## config.mk

```make
export PLATFORM = ihp-sg13g2
export DESIGN_NAME = sync_barrier_ctrl
export DESIGN_NICKNAME = d
export VERILOG_FILES = /design/src/rtl/sync_pkg.sv /design/src/rtl/sync_mask_mem.sv /design/src/rtl/sync_barrier_ctrl.sv
export SDC_FILE = /design/constraint.sdc
export NUM_CORES = 2
export LEC_CHECK = 0
export BUFFER_PORTS_ARGS = -buffer_cell sg13g2_buf_2
export CORE_ASPECT_RATIO = 0.7
export CORE_MARGIN = 35
export CORE_UTILIZATION = 60
export CTS_CLUSTER_SIZE = 4
export DETAILED_ROUTE_END_ITERATION = 7
export PLACE_DENSITY = 0.88
export SLEW_MARGIN = 20
export SYNTH_ARGS = -nofsm -noshare
export SYNTH_HDL_FRONTEND = slang
export SYNTH_SLANG_ARGS = --single-unit
```

## constraint.sdc

```tcl
create_clock -name clk -period 5.25 [get_ports clk]
set_clock_uncertainty 0.1 [all_clocks]
set_input_delay 1.05 -clock clk [delete_from_list [all_inputs] [get_ports clk]]
set_output_delay 1.05 -clock clk [all_outputs]
set_load 0.05 [all_outputs]
```

## src/rtl/sync_pkg.sv

```systemverilog
// Shared types and helpers for the barrier sync controller: FSM states,
// barrier id type and the round-robin pending-core search.
package sync_pkg;

  localparam int unsigned SYNC_BARRIER_WIDTH_DFLT = 8;
  localparam int unsigned MAX_CORES               = 32;

  typedef logic [SYNC_BARRIER_WIDTH_DFLT-1:0] barrier_id_t;

  typedef enum logic [1:0] {
    IDLE    = 2'd0,
    LOOKUP  = 2'd1,
    CHECK   = 2'd2,
    RELEASE = 2'd3
  } sync_state_e;

  // First set bit of pend at or after ptr, wrapping inside [0, n_cores).
  // Returns ptr when nothing is pending; callers gate on |pend.
  function automatic logic [4:0] rr_next_pending(
    input logic [MAX_CORES-1:0] pend,
    input logic [4:0]           ptr,
    input logic [5:0]           n_cores
  );
    logic [5:0] idx;
    logic       found;
    rr_next_pending = ptr;
    found           = 1'b0;
    for (int k = 0; k < MAX_CORES; k++) begin
      idx = {1'b0, ptr} + 6'(k);
      if (idx >= n_cores) idx = idx - n_cores;
      if (!found && (6'(k) < n_cores) && pend[idx[4:0]]) begin
        rr_next_pending = idx[4:0];
        found           = 1'b1;
      end
    end
  endfunction

endpackage

```

## src/rtl/sync_mask_mem.sv

```systemverilog
// Participant mask table: 1R1W, registered read, read-old-data when a
// write and a read hit the same address in one cycle. Not reset.
module sync_mask_mem #(
  parameter int unsigned ADDR_W = 8,
  parameter int unsigned DATA_W = 4
) (
  input  logic              clk,
  input  logic              i_wr_en,
  input  logic [ADDR_W-1:0] i_wr_addr,
  input  logic [DATA_W-1:0] i_wr_data,
  input  logic              i_rd_en,
  input  logic [ADDR_W-1:0] i_rd_addr,
  output logic [DATA_W-1:0] o_rd_data
);

  logic [DATA_W-1:0] r_mem [2**ADDR_W];
  logic [DATA_W-1:0] r_rd_data;

  always_ff @(posedge clk) begin
    if (i_wr_en) r_mem[i_wr_addr] <= i_wr_data;
    if (i_rd_en) r_rd_data <= r_mem[i_rd_addr];
  end

  assign o_rd_data = r_rd_data;

endmodule

```

## src/rtl/sync_barrier_ctrl.sv

```systemverilog
// Barrier responder: holds requesting cores until every participant of the
// candidate barrier id has arrived, then releases the group in one cycle.
//
//   state   | meaning
//   IDLE    | pick next pending core round-robin, issue mask read
//   LOOKUP  | mask read in flight, snapshot pending set
//   CHECK   | compare snapshot against mask, decide release or move on
//   RELEASE | core_ready pulses, released pending bits clear
module sync_barrier_ctrl
  import sync_pkg::*;
#(
  parameter int unsigned N_CORES            = 4,
  parameter int unsigned SYNC_BARRIER_WIDTH = 8
) (
  input  logic                                  clk,
  input  logic                                  reset,
  input  logic [N_CORES*SYNC_BARRIER_WIDTH-1:0] core_barrier,
  input  logic [N_CORES-1:0]                    core_enable,
  output logic [N_CORES-1:0]                    core_ready,
  input  logic                                  cfg_write_enable,
  input  logic [SYNC_BARRIER_WIDTH-1:0]         cfg_barrier_id,
  input  logic [N_CORES-1:0]                    cfg_mask,
  output logic                                  error
);

  localparam int unsigned W     = SYNC_BARRIER_WIDTH;
  localparam int unsigned PTR_W = (N_CORES > 1) ? $clog2(N_CORES) : 1;

  sync_state_e        r_state, w_state_nxt;
  logic [N_CORES-1:0] r_pend_valid;
  logic [W-1:0]       r_pend_id [N_CORES];
  logic [N_CORES-1:0] r_snap_valid;
  logic [N_CORES-1:0] r_ready;
  logic               r_error;
  logic [PTR_W-1:0]   r_rr_ptr;
  logic [PTR_W-1:0]   r_cand_idx;
  logic [W-1:0]       r_cand_id;

  logic [PTR_W-1:0]   w_cand_idx;
  logic [PTR_W-1:0]   w_ptr_inc;
  logic [W-1:0]       w_cand_id;
  logic               w_rd_en;
  logic [N_CORES-1:0] w_rd_mask;
  logic [N_CORES-1:0] w_arrived;
  logic               w_complete;
  logic [N_CORES-1:0] w_clr;
  logic [N_CORES-1:0] w_busy;
  logic [N_CORES-1:0] w_set;
  logic [N_CORES-1:0] w_dup;

  sync_mask_mem #(
    .ADDR_W (W),
    .DATA_W (N_CORES)
  ) u_mask_mem (
    .clk       (clk),
    .i_wr_en   (cfg_write_enable),
    .i_wr_addr (cfg_barrier_id),
    .i_wr_data (cfg_mask),
    .i_rd_en   (w_rd_en),
    .i_rd_addr (w_cand_id),
    .o_rd_data (w_rd_mask)
  );

  // A core being released this cycle may re-request without counting as a duplicate.
  always_comb begin
    w_clr  = (r_state == RELEASE) ? r_ready : '0;
    w_busy = r_pend_valid & ~w_clr;
    w_set  = core_enable & ~w_busy;
    w_dup  = core_enable & w_busy;
  end

  always_ff @(posedge clk) begin
    if (!reset) begin
      r_pend_valid <= '0;
      r_error      <= 1'b0;
    end else begin
      r_pend_valid <= w_busy | w_set;
      if (|w_dup) r_error <= 1'b1;
    end
  end

  always_ff @(posedge clk) begin
    for (int i = 0; i < N_CORES; i++) begin
      if (w_set[i]) r_pend_id[i] <= core_barrier[W*i +: W];
    end
  end

  always_comb begin
    w_state_nxt = r_state;
    w_rd_en     = 1'b0;
    w_arrived   = '0;
    w_cand_idx  = PTR_W'(rr_next_pending(MAX_CORES'(r_pend_valid), 5'(r_rr_ptr),
                                         6'(N_CORES)));
    w_cand_id   = r_pend_id[w_cand_idx];
    w_ptr_inc   = (r_cand_idx == PTR_W'(N_CORES - 1)) ? '0 : r_cand_idx + PTR_W'(1);
    for (int i = 0; i < N_CORES; i++) begin
      w_arrived[i] = r_snap_valid[i] && (r_pend_id[i] == r_cand_id);
    end
    w_complete  = ((w_rd_mask & ~w_arrived) == '0);
    case (r_state)
      IDLE: begin
        if (|r_pend_valid) begin
          w_rd_en     = 1'b1;
          w_state_nxt = LOOKUP;
        end
      end
      LOOKUP:  w_state_nxt = CHECK;
      CHECK:   w_state_nxt = w_complete ? RELEASE : IDLE;
      RELEASE: w_state_nxt = IDLE;
      default: w_state_nxt = IDLE;
    endcase
  end

  // The snapshot taken in LOOKUP keeps requests arriving during LOOKUP/CHECK
  // out of the current evaluation.
  always_ff @(posedge clk) begin
    if (!reset) begin
      r_state      <= IDLE;
      r_rr_ptr     <= '0;
      r_ready      <= '0;
      r_cand_idx   <= '0;
      r_cand_id    <= '0;
      r_snap_valid <= '0;
    end else begin
      r_state <= w_state_nxt;
      r_ready <= '0;
      case (r_state)
        IDLE: begin
          if (|r_pend_valid) begin
            r_cand_idx <= w_cand_idx;
            r_cand_id  <= w_cand_id;
          end
        end
        LOOKUP: r_snap_valid <= r_pend_valid;
        CHECK: begin
          if (w_complete) r_ready  <= w_arrived;
          else            r_rr_ptr <= w_ptr_inc;
        end
        RELEASE: r_rr_ptr <= w_ptr_inc;
        default: ;
      endcase
    end
  end

  assign core_ready = r_ready;
  assign error      = r_error;

endmodule

```

==> metrics <==
status=complete, but fails checks; failing checks=max-fanout violations; average cell area after synthesis=23.4 sq um; synth-to-layout area growth=25.5%; Finished Layout Cells=5693; initial antenna violation count=0; Num CTS Buffers=353; Crit path required time=5430 ps; crit end category=flip-flop; die area=0.224 sq mm; sequential-to-total area share from yosys stat=54.7%; Avg Vias per Cell=7.37; Max Freq=239 MHz; Via Count=41953; largest net degree at the start of global routing=17; Syn Inst Count=4162; remaining antenna violation count=0; GR Overflow Total=0; Metal2 wire length=119000 um; Slew @ Worst Pin=1230 ps; fin util=76.3%; core area=0.160 sq mm; worst setup path category=reg2reg; post-CTS setup buffer count=0; H-tree depth=6; Inst Count DP=5291; placed wire-length estimate=172000 um; most used flip-flop cell after synthesis=dfrbpq_1; # nets final=5697; wire per inst=47.4 um; footprint of the multi-input gates=0.0388 sq mm; worst-path maximum fanout=8; antenna fix cells=0; detailed-routed wire length on Metal3=118000 um; final hold violations=0; cts hold-fix bufs=0; power per cell area=252 mW/mm^2; Final setup viols=0; port bufs=55; Fillers=4999; post-synth cell types=38; CTS clk-pin slew, worst paths=20 ps; global-route wire length before repair=379000 um; pre-CTS WS=1360 ps; Die Y=407 um; CTS tree=built; Worst-Skew Late Latency=440 ps; DRT Pass-1 Iters=5; Die Wd=551 um; sequential cell area=0.0533 sq mm; share of layout cells above drive strength 1=8.62%; Peak VDD IR=3.64 mV; Synth Cell Area=0.0973 sq mm; P_leak=3610 nW; max-cap violations=0; crit share post-route=79.7%; CP arrival=4370 ps; Tap Count=0; Top Ports=56; DR iter-0 viols=4353; Overall Global Routing Usage=15.0%; Clock Sinks=1087; setup TNS=0 ps; Std-Cell Rows=88; Max-slew headroom=50.8%; Max Buffers Root-to-Sink=4; class of the worst hold path=reg2reg; Pins Over Slew Limit=0; Final WS setup=1060 ps; Root Driver=buf_16; yosys warns=1; #FFs+latches synth=1087; vias in the first global route=41754; RSZ-0062 raised after global routing=no; Post-CTS Resized=0; crit start category=flip-flop; routability congestion estimate=0.578; DRC viols=0; max-fanout violation count=1; Metal4 WL=27800 um; DRT Wirelength=270000 um; initial core utilization=60.8%; most frequent cells in the layout=1087 x dfrbpq_1, 1087 x tiehi, 1079 x mux2_1; minimum clock period=4190 ps
kinds of logic after synthesis:
group	count (synthesis)	synth area share [%]
multiplexers	1279	28.0
flip-flops	1087	54.7
AND/OR/NAND/NOR	984	8.51
buffers and inverters	495	5.33
AO/OA/AOI/OAI	283	2.96
XOR/XNOR	33	0.492
other	1	0.00746
layout make-up:
class                           instances  share of cell area, %
Multi-Input combinational cell       2579                   31.8
Clock inverter                          1                0.00446
Tie cell                             1087                   6.46
Clock buffer                          401                   14.9
Timing Repair Buffer                  448                   2.77
Sequential cell                      1087                   43.6
Inverter                               90                  0.401
critical path, stage by stage, from the launching register on:
cell and delay [ps]:
dfrbpq_1 230, nor2_1 270, o21ai_1 210, buf_1 200
nand4_1 90, nand4_1 400, a221oi_1 1070, buf_1 410
nand3_1 440, nand4_1 250, a22oi_1 110, o21ai_1 110
nand4_1 130
synth_stat cells (35+ instances only):
library cell | n | share of area, %
a21oi_1 | 79 | 0.74
a221oi_1 | 42 | 0.63
buf_1 | 254 | 1.9
buf_2 | 35 | 0.33
buf_4 | 42 | 0.63
buf_8 | 66 | 1.6
dfrbpq_1 | 1087 | 55
inv_1 | 90 | 0.50
mux2_1 | 1079 | 20
mux4_1 | 200 | 7.8
nand2_1 | 320 | 2.4
nand3_1 | 86 | 0.80
nand4_1 | 68 | 0.76
nor2_1 | 288 | 2.1
o21ai_1 | 127 | 1.2
flip-flops by register name, summed over array words and instances, names as in the netlist, 2 cells and up:
register              cells
r_rr_ptr                  2
r_state                   2
r_pend_valid              4
u_mask_mem.r_mem       1024
r_snap_valid              4
core_ready                4
r_pend_id                32
r_cand_idx                2
r_cand_id                 8
u_mask_mem.o_rd_data      4
where the power goes:
| group | internal (W) | total (W) | switching, W |
|---|---|---|---|
| registers | 0.0118 | 0.0120 | 0.000234 |
| logic | 0.00165 | 0.00365 | 0.00201 |
| clock network | 0.0111 | 0.0151 | 0.00402 |
| total | 0.0245 | 0.0308 | 0.00626 |
layer usage:
metal	track usage, %	share of wire, %	vias up
Metal5	0.796	1.9	-
Metal4	2.53	10	352
Metal3	24.1	44	3370
Metal2	33.7	44	20382
Metal1	-	-	17849
worst paths after layout:
check	from	to	slack, ps	depth (start not counted)
setup / recovery	r_pend_valid[3]$_SDFF_PN0_	u_mask_mem.o_rd_data[1]$_DFFE_PP_	1060	12
hold / removal	u_mask_mem.r_mem[153][2]$_DFFE_PP_	u_mask_mem.r_mem[153][2]$_DFFE_PP_	200	2
setup reg to reg	r_pend_valid[3]$_SDFF_PN0_	u_mask_mem.o_rd_data[1]$_DFFE_PP_	1060	12
hold reg to reg	u_mask_mem.r_mem[153][2]$_DFFE_PP_	u_mask_mem.r_mem[153][2]$_DFFE_PP_	200	2
stage by stage:
step	power [W]	hold WS (ps)	cell area, sq um
after global routing	0.0311	218	122000
after floorplan	0.0148	175	105000
after global placement	0.0154	190	104000
after CTS	0.0304	208	122000
final	0.0308	204	122000
after detailed placement	0.0154	198	104000
Note: power is estimated with default switching activity, not from simulation.
